File: src/rtl/pq_arbiter.sv
// Round-robin scheduler that shares one max-at-head priority queue between
// NUM_REQ requesters, issuing one enqueue/dequeue/replace per 2+SETTLE_CYCLES cycles.
module pq_arbiter #(
  parameter int NUM_REQ       = 4,
  parameter int DATA_WIDTH    = 16,
  parameter int SETTLE_CYCLES = 1
) (
  input  logic                          i_CLK,
  input  logic                          i_RST,
  input  logic [NUM_REQ-1:0]            i_enq_req,
  input  logic [NUM_REQ*DATA_WIDTH-1:0] i_enq_data,
  input  logic [NUM_REQ-1:0]            i_deq_req,
  output logic [NUM_REQ-1:0]            o_enq_ack,
  output logic [NUM_REQ-1:0]            o_deq_ack,
  output logic                          o_rsp_valid,
  output logic [$clog2(NUM_REQ)-1:0]    o_rsp_id,
  output logic [DATA_WIDTH-1:0]         o_rsp_data,
  output logic                          o_zero_err,
  output logic                          o_pq_wrt,
  output logic                          o_pq_read,
  output logic [DATA_WIDTH-1:0]         o_pq_data,
  input  logic                          i_pq_full,
  input  logic                          i_pq_empty,
  input  logic [DATA_WIDTH-1:0]         i_pq_head
);
  localparam int ID_W        = $clog2(NUM_REQ);
  localparam int CNT_W       = (SETTLE_CYCLES > 1) ? $clog2(SETTLE_CYCLES) : 1;
  localparam int SETTLE_LAST = (SETTLE_CYCLES > 0) ? SETTLE_CYCLES - 1 : 0;

  typedef enum logic [1:0] {S_IDLE = 2'd0, S_ISSUE = 2'd1, S_SETTLE = 2'd2} state_e;

  state_e                  state_q, state_d;
  logic [ID_W-1:0]         rr_ptr_q, rr_ptr_d;
  logic [ID_W-1:0]         win_q, win_d;
  logic [CNT_W-1:0]        cnt_q, cnt_d;
  logic [NUM_REQ-1:0]      enq_ack_q, enq_ack_d;
  logic [NUM_REQ-1:0]      deq_ack_q, deq_ack_d;
  logic                    rsp_valid_q, rsp_valid_d;
  logic [ID_W-1:0]         rsp_id_q, rsp_id_d;
  logic [DATA_WIDTH-1:0]   rsp_data_q, rsp_data_d;
  logic                    zero_err_q, zero_err_d;
  logic                    pq_wrt_q, pq_wrt_d;
  logic                    pq_read_q, pq_read_d;
  logic [DATA_WIDTH-1:0]   pq_data_q, pq_data_d;

  logic [NUM_REQ-1:0]      enq_elig_s, deq_elig_s, cand_s;
  logic                    found_s, hit_s;
  logic [ID_W-1:0]         win_s;
  int                      idx_s;
  logic [DATA_WIDTH-1:0]   win_data_s;
  logic                    enq_win_s, deq_win_s, zero_s;

  // A full queue still accepts an enqueue when it is paired with a dequeue (replace).
  assign deq_elig_s = i_deq_req & {NUM_REQ{~i_pq_empty}};
  assign enq_elig_s = i_enq_req & ~({NUM_REQ{i_pq_full}} & ~deq_elig_s);
  assign cand_s     = enq_elig_s | deq_elig_s;

  always_comb begin
    found_s = 1'b0;
    hit_s   = 1'b0;
    win_s   = '0;
    idx_s   = 0;
    for (int k = 0; k < NUM_REQ; k++) begin
      idx_s   = (int'(rr_ptr_q) + k >= NUM_REQ) ? int'(rr_ptr_q) + k - NUM_REQ : int'(rr_ptr_q) + k;
      hit_s   = !found_s && cand_s[idx_s];
      win_s   = hit_s ? ID_W'(idx_s) : win_s;
      found_s = found_s | hit_s;
    end
  end

  assign win_data_s = i_enq_data[int'(win_s)*DATA_WIDTH +: DATA_WIDTH];
  assign enq_win_s  = enq_elig_s[win_s];
  assign deq_win_s  = deq_elig_s[win_s];
  assign zero_s     = (win_data_s == {DATA_WIDTH{1'b0}});

  always_comb begin
    state_d     = state_q;
    rr_ptr_d    = rr_ptr_q;
    win_d       = win_q;
    cnt_d       = cnt_q;
    enq_ack_d   = '0;
    deq_ack_d   = '0;
    rsp_valid_d = 1'b0;
    rsp_id_d    = rsp_id_q;
    rsp_data_d  = rsp_data_q;
    zero_err_d  = zero_err_q;
    pq_wrt_d    = 1'b0;
    pq_read_d   = 1'b0;
    pq_data_d   = '0;
    case (state_q)
      S_IDLE: begin
        if (found_s) begin
          // Queue pins and acks are registered here so they are valid throughout ISSUE.
          win_d              = win_s;
          enq_ack_d[win_s]   = enq_win_s;
          deq_ack_d[win_s]   = deq_win_s;
          pq_wrt_d           = enq_win_s && !zero_s;
          pq_read_d          = deq_win_s;
          pq_data_d          = (enq_win_s && !zero_s) ? win_data_s : {DATA_WIDTH{1'b0}};
          zero_err_d         = zero_err_q | (enq_win_s && zero_s);
          state_d            = S_ISSUE;
        end else begin
          state_d = S_IDLE;
        end
      end
      S_ISSUE: begin
        if (pq_read_q) begin
          rsp_valid_d = 1'b1;
          rsp_id_d    = win_q;
          rsp_data_d  = i_pq_head;
        end else begin
          rsp_valid_d = 1'b0;
        end
        rr_ptr_d = (win_q == ID_W'(NUM_REQ - 1)) ? {ID_W{1'b0}} : win_q + ID_W'(1);
        cnt_d    = '0;
        state_d  = (SETTLE_CYCLES > 0) ? S_SETTLE : S_IDLE;
      end
      S_SETTLE: begin
        if (cnt_q == CNT_W'(SETTLE_LAST)) begin
          state_d = S_IDLE;
        end else begin
          cnt_d = cnt_q + CNT_W'(1);
        end
      end
      default: state_d = S_IDLE;
    endcase
  end

  always_ff @(posedge i_CLK or posedge i_RST) begin
    if (i_RST) begin
      state_q     <= S_IDLE;
      rr_ptr_q    <= '0;
      win_q       <= '0;
      cnt_q       <= '0;
      enq_ack_q   <= '0;
      deq_ack_q   <= '0;
      rsp_valid_q <= 1'b0;
      rsp_id_q    <= '0;
      rsp_data_q  <= '0;
      zero_err_q  <= 1'b0;
      pq_wrt_q    <= 1'b0;
      pq_read_q   <= 1'b0;
      pq_data_q   <= '0;
    end else begin
      state_q     <= state_d;
      rr_ptr_q    <= rr_ptr_d;
      win_q       <= win_d;
      cnt_q       <= cnt_d;
      enq_ack_q   <= enq_ack_d;
      deq_ack_q   <= deq_ack_d;
      rsp_valid_q <= rsp_valid_d;
      rsp_id_q    <= rsp_id_d;
      rsp_data_q  <= rsp_data_d;
      zero_err_q  <= zero_err_d;
      pq_wrt_q    <= pq_wrt_d;
      pq_read_q   <= pq_read_d;
      pq_data_q   <= pq_data_d;
    end
  end

  assign o_enq_ack   = enq_ack_q;
  assign o_deq_ack   = deq_ack_q;
  assign o_rsp_valid = rsp_valid_q;
  assign o_rsp_id    = rsp_id_q;
  assign o_rsp_data  = rsp_data_q;
  assign o_zero_err  = zero_err_q;
  assign o_pq_wrt    = pq_wrt_q;
  assign o_pq_read   = pq_read_q;
  assign o_pq_data   = pq_data_q;

endmodule

File: config.mk
export PLATFORM = ihp-sg13g2
export DESIGN_NAME = pq_arbiter
export DESIGN_NICKNAME = d
export VERILOG_FILES = /design/src/rtl/pq_arbiter.sv
export SDC_FILE = /design/constraint.sdc
export NUM_CORES = 1
export LEC_CHECK = 0
export BUFFER_PORTS_ARGS = -buffer_cell sg13g2_buf_1
export CORE_MARGIN = 20
export CORE_UTILIZATION = 43
export DETAILED_ROUTE_END_ITERATION = 12
export GPL_ROUTABILITY_DRIVEN = 0
export PLACE_DENSITY = 0.78
export SLEW_MARGIN = 0
export SYNTH_ARGS = -nofsm -noshare
export SYNTH_HDL_FRONTEND = slang
export SYNTH_SLANG_ARGS = --single-unit
File: constraint.sdc
create_clock -name i_CLK -period 1.7 [get_ports i_CLK]
set_input_delay 0.255 -clock i_CLK [delete_from_list [all_inputs] [get_ports i_CLK]]
set_output_delay 0.255 -clock i_CLK [all_outputs]
set_load 0.01 [all_outputs]
# == Word-level counts from Yosys, hierarchy flattened ==
# Index checks and enable logic that the tools add are counted.
# word_totals
register_bits,53
# classes
n_addsub,9
n_lt_le_gt_ge,10
eq_ne,4
shifts,1
mux,45
n_bitwise,13
reduce_logical,15
# op_table
op,n
$lt 32x4->1 const B,4
$mux 32,4
$ge 32x4->1 const B,3
$sub 32x4->32 const B,3
$shiftx 64x7->16,1
$mux 16,3
$and 4x4->4,5
$mux 1,19
$logic_not 16->1,1
$mux 4,4
$bmux 1 s2,6
$mux 2,6
$not 4->4,2
$add 2x2->3 const B,2
$logic_and 1x1->1,6
$pmux 2 s3,1
$eq 2x2->1 const B,2
$logic_not 1->1,4
$or 1x1->1,4
$or 4x4->4,1
$reduce_and 2->1,2
$sub 2x3->4 const B,1
$add 2x1->3 const B,1
$ge 2x3->1 const B,1
11 further kinds,11

# == Longest topological paths before layout ==
# Gate-level depths: netlist of run 1.
# logic_depth
word_depth,26
ltp_mapped,11
mapped_depth_nobuf,9

# == Worst setup path before layout of run 1 ==
# No wires, ideal clock.
# synth_timing
kind,input to register
from,input port i_deq_req[3]
to,register zero_err_q (netlist: o_zero_err)
arrival_ns,1.633
t_required_ns,1.573
slack_ns,-0.061
stages,10
cell_sequence,nor2b_1 -> nor4_2 -> nor4_1 -> or2_1 -> buf_4 -> mux2_1 -> a221oi_1 -> nand4_1 -> or4_1 -> o21ai_1
# synth_between
elab_chain_cells,22
# synth_lines
element,line_no,rtl
start: declaration,12,"input logic [NUM_REQ-1:0] i_deq_req,"
$and 4x4->4 (*),54,assign deq_elig_s = i_deq_req & {NUM_REQ{~i_pq_empty}};
$not 4->4,55,assign enq_elig_s = i_enq_req & ~({NUM_REQ{i_pq_full}} & ~deq_elig_s);
$and 4x4->4,55,
$not 4->4,55,
$and 4x4->4,55,
$or 4x4->4,56,assign cand_s = enq_elig_s | deq_elig_s;
$bmux 1 s2,65,hit_s = !found_s && cand_s[idx_s];
$mux 1 (not written as such) (2 in a row),65,
[5 not listed],n/a,
$or 1x1->1,67,found_s = found_s | hit_s;
$logic_not 1->1,65,
$logic_and 1x1->1,65,
$mux 2,66,win_s = hit_s ? ID_W'(idx_s) : win_s;
$shiftx 64x7->16 or $bmux 1 s2 (tied branches),"71, 72",
$logic_not 16->1 or $mux 1 (tied branches),"74, 72",
$logic_and 1x1->1,100,zero_err_d = zero_err_q | (enq_win_s && zero_s);
$or 1x1->1,100,
end signal: assignment,154,zero_err_q <= zero_err_d;
end: declaration,41,"logic zero_err_q, zero_err_d;"
# Mark *: on every way between the ends. The rest lies on a longest branch, timed or not. The select of a mux whose other input is x is not followed.
# A chain may end at the register's enable or synchronous reset.

# == Worst setup path after layout of run 1 ==
# layout_timing
from,input port i_pq_full
to,register zero_err_q (netlist: o_zero_err)
# layout_between
elab_chain_cells,20
# layout_lines
element,line_no,rtl
start: declaration,22,"input logic i_pq_full,"
$and 4x4->4 (*),55,
$not 4->4 (*),55,
$and 4x4->4 (*),55,
$or 4x4->4,56,
$bmux 1 s2,65,
$mux 1 (not written as such) (2 in a row),65,
$logic_not 1->1,65,
$logic_and 1x1->1,65,
[3 not listed],n/a,
$or 1x1->1,67,
$logic_not 1->1,65,
$logic_and 1x1->1,65,
$mux 2,66,
$shiftx 64x7->16 or $bmux 1 s2 (tied branches),"71, 72",
$logic_not 16->1 or $mux 1 (tied branches),"74, 72",
$logic_and 1x1->1,100,
$or 1x1->1,100,
# Marked as above.

==> results of run 1 <==
[flip-flops by register name (all words and copies together), names as in the netlist]
name / cells
rr_ptr_q: 2
o_pq_data: 16
win_q: 2
o_rsp_id: 2
o_pq_read: 1
o_zero_err: 1
state_q: 2
o_rsp_data: 16
o_enq_ack: 4
o_pq_wrt: 1
o_deq_ack: 4
o_rsp_valid: 1
[synth_stat cells]
cell type  number
a21oi_1        29
a221oi_1        7
a22oi_1        13
and2_1          5
and3_1          1
buf_1           8
buf_2           5
buf_4           1
dfrbpq_1       52
inv_1          10
mux2_1         22
mux4_1          1
nand2_1        37
nand2b_1        4
nand2b_2        2
nand3_1         2
nand4_1         2
nor2_1         11
nor2b_1        21
nor2b_2         1
nor3_1          5
nor4_1          2
nor4_2          1
o21ai_1        11
or2_1           5
or4_1           4
xor2_1          1
[critical path, delay by kind of cell]
kind / cells / cell delay (ns)
and+or+nand+nor: 5 / 0.76
AOI/OAI and AO/OA: 3 / 0.50
buffers and inverters: 3 / 0.29
muxes: 1 / 0.13
[where the power goes]
group / switching (mW) / internal (mW)
clock network: 0.256 / 0.202
registers: 0.117 / 2.22
logic: 0.834 / 0.891
total: 1.21 / 3.32
[cell families (layout without fill, tap and decap cells)]
kind of cell | count (synthesis) | after routing | synth area share [%]
xor gates and xnor gates | 1 | 1 | 0.310
AOI/OAI and AO/OA | 60 | 60 | 12.9
and+or+nand+nor | 103 | 103 | 19.4
muxes | 23 | 23 | 9.33
DFF | 52 | 52 | 54.4
buffers and inverters | 24 | 255 | 3.68
[repair_timing]
action / in CTS / in global routing
setup buffers: 12 / 6
endpoints found under the setup margin: 2 / 5
pin swaps: 8 / 9
resized for setup: 8 / 11
[stage by stage]
step	area, um^2	cells	setup TNS (ns)	utilization, %	hold WS, ns
floorplan	4710	263	0	-	0.278
detailed placement	6270	464	-3.53	61.2	0.278
global placement	6270	464	-2.19	61.2	0.271
finish	6680	494	-0.218	65.3	0.211
CTS	6540	488	0	63.9	0.199
global route	6680	494	-0.358	65.3	0.195
[final timing paths]
path | slack, ns | endpoint | from
max in group asynchronous | 0.90 | o_pq_data[0]$_DFF_PP0_ | i_RST
worst min-delay path | 0.21 | o_rsp_data[11]$_DFFE_PP0P_ | i_pq_head[11]
worst min register to register | 0.29 | o_zero_err$_DFFE_PP0P_ | o_zero_err$_DFFE_PP0P_
worst max-delay path | -0.11 | o_zero_err$_DFFE_PP0P_ | i_pq_full
worst max register to register | -0.04 | o_zero_err$_DFFE_PP0P_ | rr_ptr_q[1]$_DFFE_PP0P_
min in group asynchronous | 0.34 | o_rsp_id[1]$_DFFE_PP0P_ | i_RST
[layer usage]
metal | global-route usage [%] | vias to the layer above | part of all wire [%] | routed length, um
Metal3 | 13.1 | 53 | 47 | 5990
Metal2 | 19.8 | 1231 | 51 | 6520
Metal5 | 0 | - | 0 | 0
Metal4 | 0.110 | 0 | 2.0 | 253
Metal1 | - | 1421 | - | -
[area by class of cell]
cell class,instances,area (um^2)
Fill cell,498,3550
Sequential cell,52,2550
Multi-Input combinational cell,187,2000
Timing Repair Buffer,232,1920
Clock buffer,9,131
Inverter,10,54.4
Clock inverter,4,21.8
==> metrics.md, run 1 <==
| Metric | Value |
|---|---|
| Run status | `finished, violations left` |
| Failing checks | `setup timing` |
| Core footprint | `10200 um^2` |
| Die area | `20800 um^2` |
| Antenna cells | `0` |
| Via Count | `2705` |
| YS warnings | `1` |
| Post-detailed-route count of antenna-violating nets | `0` |
| Most frequent cells in the layout | `210 x buf_1, 51 x dfrbpq_1, 37 x nand2_1, 28 x a21oi_1, 22 x mux2_1` |
| Tot GR Track Use | `8.03%` |
| Unrepaired setup endpoints after global routing | `true` |
| Average cell area after synthesis | `17.8 um^2` |
| First-pass GRT wire length | `18.8 mm` |
| Critical path launch point type | `input pin` |
| Post-synth top area cell | `dfrbpq_1` |
| Final #Nets | `584` |
| Clk slew on worst S/H paths | `0.05 ns` |
| Setup slack at placement | `-0.361 ns` |
| Die height | `144 um` |
| Number of DRC markers in iteration 0 | `133` |
| # port buffers | `137` |
| Sequential fraction of the synthesis area | `54.4%` |
| Seq cells post-synth | `52` |
| Root Driver | `buf_4` |
| Largest net degree at the start of global routing | `9` |
| Reg2reg path depth | `9` |
| CP cell instances | `buf_16 > nand2b_2 > a221oi_1 > buf_1 > nor4_2 > or2_2 > buf_8 > mux2_1 > a221oi_1 > nand4_1 > or4_1 > o21ai_1` |
| Power Density | `677 nW/um^2` |
| Time the worst path needs with I/O delays and setup | `1.81 ns` |
| Pleak | `266 nW` |
| CP dominant cell by count | `a221oi_1` |
| Largest cells by area after synthesis | `dfrbpq_1 54%, mux2_1 8.5%, nand2_1 5.7%` |
| Residual DRC | `0` |
| Mapped Nets | `355` |
| Slowest CP cell | `or4_1` |
| Post-Route WL | `12.8 mm` |
| Share of post-route cells with drive strength above 1 | `8.70%` |
| Detailed placement HPWL | `10.6 mm` |
| Final Slew Violations | `0` |
| Die Width | `144 um` |
| IO Count | `138` |
| Power Total | `4.53 mW` |
| Crit-path max FO | `6` |
| Final setup fails | `3` |
| Average wire per standard cell | `25.8 um` |
| Cts hold-fix bufs | `0` |
| Max cap viols | `0` |
| Initial core utilization | `45.8%` |
| CP arrival | `1.92 ns` |
| Post-synth top area share | `54.4%` |
| Crit Path Class | `input pin to register` |
| Fin crit share | `107%` |
| Hold Path Class | `input pin to register` |
| Clock sink total | `52` |
| Mapped Cells | `263` |
| TritonCTS Buffers | `9` |
| Post-Syn Area | `4680 um^2` |
| TAP cells | `0` |
| CP Data Required Time | `1.81 ns` |
| Final Hold Fails | `0` |
| Critical Path End Type | `register` |
| Worst slew pin tran | `0.272 ns` |
| CTS tree | `done` |
| Htree depth | `3` |
| Area Overhead vs Synth | `42.7%` |
| Final worst slack | `-0.112 ns` |
| Antenna violations before repair | `0` |
| Fmax | `552 MHz` |
| Commonest non-fill, non-tap cell in the layout | `buf_1` |
| Synth unique cells | `27` |
| Hold path depth | `2` |
| Pre-antenna DRT Iters | `4` |
| Grt ovf | `0` |
| Vias in the first global route | `2660` |
| Latest clock arrival within the worst-skew pair | `0.23 ns` |
| CP peak stage delay | `0.23 ns` |
| Rows | `26` |
| Rel. slew slack | `89.1%` |
| Max-fanout violation count | `0` |
| Worst VDD drop | `6.02 mV` |
| Via/cell ratio | `5.48` |
| Clock skew | `0.00815 ns` |
| CTS Buffer Depth | `2` |
(Power assumes the default switching activity.)
==> run 2, diff against run 1 <==
--- a/config.mk
+++ b/config.mk
@@ -5,7 +5,7 @@
 export SDC_FILE = /design/constraint.sdc
 export NUM_CORES = 1
 export LEC_CHECK = 0
-export BUFFER_PORTS_ARGS = -buffer_cell sg13g2_buf_1
+export BUFFER_PORTS_ARGS = -buffer_cell sg13g2_buf_4
 export CORE_MARGIN = 20
 export CORE_UTILIZATION = 43
 export DETAILED_ROUTE_END_ITERATION = 12
==> metrics.md, run 2 (same netlist as run 1, synthesis figures left out) <==
| Metric | Value |
|---|---|
| Run status | `finished, violations left` |
| Failing checks | `setup timing` |
| Root Driver | `buf_4` |
| Die height | `144 um (unchanged)` |
| Via/cell ratio | `5.55 (+1.3%)` |
| Antenna violations before repair | `0 (unchanged)` |
| Crit Path Class | `input pin to register` |
| DR WL Metal4 | `521 um (+110%)` |
| Comb pwr share | `41.6% (+3.5 points)` |
| Most frequent cells in the layout | `154 x buf_4, 68 x buf_1, 52 x dfrbpq_1, 37 x nand2_1, 27 x a21oi_1` |
| Sequential Power Share | `48.9% (-2.8 points)` |
| Post-Route WL | `13.4 mm (+4.6%)` |
| Final setup fails | `2 (-1)` |
| Average wire per standard cell | `27.5 um (+6.6%)` |
| Die area | `20800 um^2 (unchanged)` |
| Final worst slack | `-0.0800 ns (+0.0324 ns)` |
| Top sig layer | `Metal4` |
| Rows | `26 (unchanged)` |
| Residual DRC | `0 (unchanged)` |
| CTS tree | `done` |
| First-pass GRT wire length | `19.9 mm (+5.6%)` |
| Power Density | `636 nW/um^2 (-6.1%)` |
| Final Hold Fails | `0 (unchanged)` |
| Number of DRC markers in iteration 0 | `118 (-11%)` |
| Critical path launch point type | `input pin` |
| Max cap viols | `0 (unchanged)` |
| Antenna cells | `0 (unchanged)` |
| Final Slew Violations | `0 (unchanged)` |
| Max-fanout violation count | `0 (unchanged)` |
| Final Non-Filler Cells | `485 (-1.8%)` |
| TritonCTS Buffers | `9 (unchanged)` |
| Cts hold-fix bufs | `0 (unchanged)` |
| Htree depth | `3 (unchanged)` |
| # port buffers | `137 (unchanged)` |
| Via Count | `2691 (-0.52%)` |
| Unrepaired setup endpoints after global routing | `true` |
| Critical Path End Type | `register` |
| Crit-path max FO | `8 (+2)` |
| Hold Path Class | `input pin to register` |
| Clock power share | `9.5% (-0.6 points)` |
| Vias in the first global route | `2689 (+1.1%)` |
| Commonest non-fill, non-tap cell in the layout | `buf_4` |
| Clk slew on worst S/H paths | `0.05 ns (about the same)` |
| Core footprint | `10200 um^2 (unchanged)` |
| Worst VDD drop | `12.7 mV (+110%)` |
| Worst hold slack | `0.216 ns (+0.00513 ns)` |
| Setup slack at placement | `-0.266 ns (+0.0947 ns)` |
| TAP cells | `0 (unchanged)` |
| Metal2 Wirelength | `6.57 mm (+0.72%)` |
| Area Overhead vs Synth | `62.1%` |
| CP Data Required Time | `1.81 ns (about the same)` |
| Clock skew | `0.00512 ns (-0.00303 ns)` |
| Rel. slew slack | `88.4% (-0.79 points)` |
| Share of post-route cells with drive strength above 1 | `36.1% (+27 points)` |
| Latest clock arrival within the worst-skew pair | `0.23 ns (about the same)` |
| CTS Buffer Depth | `2 (unchanged)` |
| Sw frac | `25.6% (-1.0 points)` |
| Fmax | `562 MHz (+1.8%)` |
| Pleak | `232 nW (-13%)` |
| Tot GR Track Use | `8.62% (+0.59 points)` |
| CP arrival | `1.89 ns (-0.03 ns)` |
| Pre-antenna DRT Iters | `4 (unchanged)` |
| Post-detailed-route count of antenna-violating nets | `0 (unchanged)` |
| P_sw | `1.24 mW (+2.5%)` |
| Clock sink total | `52 (unchanged)` |
| Internal power | `3.59 mW (+8.2%)` |
| Die Width | `144 um (unchanged)` |
| Worst slew pin tran | `0.292 ns (+0.0199 ns)` |
| Detailed placement HPWL | `11.3 mm (+6.6%)` |
| DP Cell Count | `459 (-1.1%)` |
| Initial core utilization | `45.8% (unchanged)` |
| Final #Nets | `575 (-1.5%)` |
| Largest net degree at the start of global routing | `9 (unchanged)` |
| IO Count | `138 (unchanged)` |
| Time the worst path needs with I/O delays and setup | `1.78 ns (-0.0324 ns)` |
| Fin crit share | `105% (-1.9 points)` |
| Metal3 wire length | `6.26 mm (+4.6%)` |
| Grt ovf | `0 (unchanged)` |
-- run 2: final cells by class --
type | instances | area, um^2
clock buffer | 9 | 131
clock inverter | 4 | 21.8
fill | 460 | 2640
inverter | 10 | 54.4
multi-input combinational | 187 | 2010
sequential | 52 | 2550
timing repair buffer | 223 | 2830
-- run 2: worst paths after layout --
path,start,end,slack [ns],cells past startpoint
worst max-delay path,i_pq_full,o_zero_err$_DFFE_PP0P_,-0.08,11
worst max register to register,rr_ptr_q[1]$_DFFE_PP0P_,o_zero_err$_DFFE_PP0P_,-0.02,8
min in group asynchronous,i_RST,o_pq_data[1]$_DFF_PP0_,0.37,2
max in group asynchronous,i_RST,win_q[1]$_DFFE_PP0P_,0.87,4
worst min register to register,o_zero_err$_DFFE_PP0P_,o_zero_err$_DFFE_PP0P_,0.29,2
worst min-delay path,i_pq_head[12],o_rsp_data[12]$_DFFE_PP0P_,0.22,2
-- run 2: repair_timing --
| action | 4_1_cts | 5_1_grt |
|---|---|---|
| resized for setup | 1 | 15 |
| setup endpoints to repair | 2 | 6 |
| endpoints found under the hold margin | 0 | 0 |
| pin swaps | 2 | 18 |
| cloned | 0 | 0 |
| setup buffers | 2 | 12 |
-- run 2: routing by layer --
metal | track usage (%) | vias up
Metal4 | 0 | 0
Metal1 | - | 1403
Metal3 | 14.3 | 76
Metal5 | 0 | -
Metal2 | 21.0 | 1212
-- run 2: critical path: stages --
cell      delay, ns
buf_8          0.06
nand2b_2       0.12
a221oi_1       0.19
buf_1          0.12
nor4_2         0.05
or2_2          0.23
mux2_1         0.15
a221oi_1       0.20
nand4_1        0.17
or4_1          0.25
o21ai_1        0.09
-- run 2: power groups by stage --
stage	Combinational [mW]	Clock [mW]	Sequential, mW
2_1_floorplan	0.841	0	2.43
3_3_place_gp	1.87	0	2.37
3_5_place_dp	1.90	0	2.38
4_1_cts	1.91	0.472	2.36
5_1_grt	2.17	0.519	2.39
6_report	2.01	0.460	2.36
-- run 2: per-stage QoR --
| step | util (%) | setup TNS [ns] | power [mW] | area [um^2] |
|---|---|---|---|---|
| 5_1_grt | 74.2 | -0.354 | 5.08 | 7600 |
| 6_report | 74.2 | -0.134 | 4.83 | 7600 |
| 4_1_cts | 72.2 | 0 | 4.74 | 7400 |
| 3_3_place_gp | 70.6 | -1.95 | 4.24 | 7230 |
| 3_5_place_dp | 70.6 | -2.99 | 4.28 | 7230 |
| 2_1_floorplan | - | 0 | 3.27 | 4710 |
==> run 3, diff against run 2 <==
--- a/config.mk
+++ b/config.mk
@@ -6,8 +6,11 @@
 export NUM_CORES = 1
 export LEC_CHECK = 0
 export BUFFER_PORTS_ARGS = -buffer_cell sg13g2_buf_4
+export CELL_PAD_IN_SITES_DETAIL_PLACEMENT = 0
+export CELL_PAD_IN_SITES_GLOBAL_PLACEMENT = 1
 export CORE_MARGIN = 20
-export CORE_UTILIZATION = 43
+export CORE_UTILIZATION = 33
+export CTS_CLUSTER_DIAMETER = 40
 export DETAILED_ROUTE_END_ITERATION = 12
 export GPL_ROUTABILITY_DRIVEN = 0
 export PLACE_DENSITY = 0.78
==> metrics.md, run 3 (same netlist as run 1, synthesis figures left out) <==
| Metric | Value |
|---|---|
| Detailed placement HPWL | `11.7 mm (+3.4%)` |
| Rows | `30 (+15%)` |
| Crit Path Class | `input pin to register` |
| Grt ovf | `0 (unchanged)` |
| Time the worst path needs with I/O delays and setup | `1.74 ns (-0.0417 ns)` |
| Crit-path max FO | `7 (-1)` |
| CP Data Required Time | `1.80 ns (about the same)` |
| Final setup fails | `2 (unchanged)` |
| Hold path start | `i_pq_head[12]` |
| Setup TNS | `-0.0587 ns (+0.0749 ns)` |
| Pre-antenna DRT Iters | `4 (unchanged)` |
| Worst VDD drop | `6.54 mV (-49%)` |
| Via/cell ratio | `5.39 (-2.8%)` |
| DR WL Metal4 | `159 um (-69%)` |
| Clock power share | `9.3% (-0.2 points)` |
| Clock sink total | `52 (unchanged)` |
| Share of post-route cells with drive strength above 1 | `37.0% (+0.94 points)` |
| TritonCTS Buffers | `9 (unchanged)` |
| Final Non-Filler Cells | `497 (+2.5%)` |
| Hold path depth | `2 (unchanged)` |
| Critical Path Source | `i_pq_full` |
| Power Density | `639 nW/um^2 (+0.50%)` |
| Critical path launch point type | `input pin` |
| Largest net degree at the start of global routing | `9 (unchanged)` |
| Final Slew Violations | `0 (unchanged)` |
| IO Count | `138 (unchanged)` |
| Die height | `159 um (+10%)` |
| Internal power | `3.66 mW (+2.0%)` |
| DP Cell Count | `462 (+0.65%)` |
| # port buffers | `137 (unchanged)` |
| CTS tree | `done` |
| Average wire per standard cell | `27.9 um (+1.3%)` |
| Metal2 Wirelength | `6.87 mm (+4.6%)` |
| Vias in the first global route | `2894 (+7.6%)` |
| Root Driver | `buf_4` |
| Hold endpoint | `o_rsp_data[12]$_DFFE_PP0P_` |
| Max cap viols | `0 (unchanged)` |
| Worst hold slack | `0.210 ns (-0.00587 ns)` |
| Setup slack at placement | `-0.276 ns (-0.0102 ns)` |
| R2r setup slk | `0.01 ns (+0.03 ns)` |
| Number of DRC markers in iteration 0 | `103 (-13%)` |
| Sequential Power Share | `47.9% (-1.0 points)` |
| Clock skew | `0.00373 ns (-0.00138 ns)` |
| Rel. slew slack | `89.9% (+1.6 points)` |
| Htree depth | `3 (unchanged)` |
| Design Area, Final | `7740 um^2 (+1.9%)` |
| Max-fanout violation count | `0 (unchanged)` |
| Metal3 wire length | `6.82 mm (+9.0%)` |
| Finished Core Util | `57.6% (-17 points)` |
| Commonest non-fill, non-tap cell in the layout | `buf_4` |
| P_sw | `1.28 mW (+3.7%)` |
| Reg2reg path depth | `9 (+1)` |
| Die Width | `159 um (+10%)` |
| Unrepaired setup endpoints after global routing | `true` |
| Tot GR Track Use | `7.35% (-1.3 points)` |
| Run status | `finished, violations left` |
| CTS Buffer Depth | `2 (unchanged)` |
| Final Hold Fails | `0 (unchanged)` |
| Final #Nets | `587 (+2.1%)` |
| Hold Path Class | `input pin to register` |
| Post-detailed-route count of antenna-violating nets | `0 (unchanged)` |
| Final worst slack | `-0.0383 ns (+0.0417 ns)` |
| Clk slew on worst S/H paths | `0.05 ns (about the same)` |
| First-pass GRT wire length | `20.7 mm (+4.5%)` |
| Worst slew pin tran | `0.253 ns (-0.0395 ns)` |
| Antenna violations before repair | `0 (unchanged)` |
| Power Total | `4.95 mW (+2.4%)` |
| Antenna cells | `0 (unchanged)` |
| Cts hold-fix bufs | `0 (unchanged)` |
| TAP cells | `0 (unchanged)` |
| Fin crit share | `102% (-2.5 points)` |
| Core footprint | `13400 um^2 (+31%)` |
| Via Count | `2681 (-0.37%)` |
| Initial core utilization | `34.8% (-11 points)` |
| FILL cells | `724 (+57%)` |
| Placed instance area | `7260 um^2 (+0.48%)` |
| Worst r2r src | `rr_ptr_q[0]$_DFFE_PP0P_` |
| CP arrival | `1.84 ns (-0.05 ns)` |
| Worst reg2reg path endpoint | `o_zero_err$_DFFE_PP0P_` |
| Sw frac | `25.9% (+0.31 points)` |
| Most frequent cells in the layout | `148 x buf_4, 78 x buf_1, 50 x dfrbpq_1, 32 x nand2_1, 27 x a21oi_1` |
| Post-Route WL | `13.9 mm (+3.8%)` |
| Residual DRC | `0 (unchanged)` |
| Die area | `25300 um^2 (+22%)` |
| Comb pwr share | `42.8% (+1.2 points)` |
| Critical Path End Type | `register` |
| Fmax | `575 MHz (+2.4%)` |
| Area Overhead vs Synth | `65.3%` |
| Pleak | `423 nW (+82%)` |
| Latest clock arrival within the worst-skew pair | `0.23 ns (about the same)` |
| Failing checks | `setup timing` |
==> run 3: cell count changes in the layout (fill, tap and decap cells not counted), moves of 2 or more <==
cell	change
nand2_1	-5
buf_2	+5
dfrbpq_2	+2
buf_8	+2
dfrbpq_1	-2
buf_1	+10
nand2_2	+5
buf_4	-6
==> run 3: routing by layer <==
metal   vias up  GRT usage (%)  share of wire, %
Metal1     1426              -                 -
Metal3       33           13.0                49
Metal2     1222           16.8                50
Metal4        0              0               1.1
Metal5        -              0                 0
==> run 3: worst max-delay path by stage <==
stage	end	slack, ns	depth (start not counted)
after floorplan	o_zero_err$_DFFE_PP0P_	0.005	11
after global placement	o_zero_err$_DFFE_PP0P_	-0.29	11
after detailed placement	o_zero_err$_DFFE_PP0P_	-0.28	11
after CTS	o_zero_err$_DFFE_PP0P_	-0.03	13
after global routing	o_zero_err$_DFFE_PP0P_	-0.09	11
final	o_zero_err$_DFFE_PP0P_	-0.04	12
==> run 3: timing repair <==
item                       in CTS  in global routing
pin swaps                      19                 12
resized for setup              19                  7
setup buffers                  19                  5
setup endpoints to repair       2                 13
==> run 3: area by class of cell <==
| cell class | count | area (um^2) | share of cell area (%) |
|---|---|---|---|
| repair buffers | 235 | 2960 | 38.2 |
| flip-flops and latches | 52 | 2550 | 33.0 |
| multi-input cells | 187 | 2030 | 26.2 |
| clock buffers | 9 | 131 | 1.69 |
| inverters | 10 | 54.4 | 0.703 |
| clock inverters | 4 | 21.8 | 0.281 |
==> run 3: critical path, cell delays in order <==
cell and delay [ns]:
buf_16 0.06, nand2b_2 0.11, a221oi_1 0.19, buf_1 0.12, nor4_2 0.04, or2_1 0.17, buf_8 0.11, mux2_1 0.13
a221oi_1 0.19, nand4_1 0.17, or4_1 0.22, o21ai_1 0.08
==> run 3: power by group through the flow <==
| stage | Combinational [mW] | Sequential, mW | Clock (mW) |
|---|---|---|---|
| global placement | 1.95 | 2.38 | 0 |
| finish | 2.12 | 2.37 | 0.461 |
| CTS | 2.09 | 2.37 | 0.478 |
| detailed placement | 1.96 | 2.39 | 0 |
| floorplan | 0.841 | 2.43 | 0 |
| global route | 2.30 | 2.40 | 0.523 |
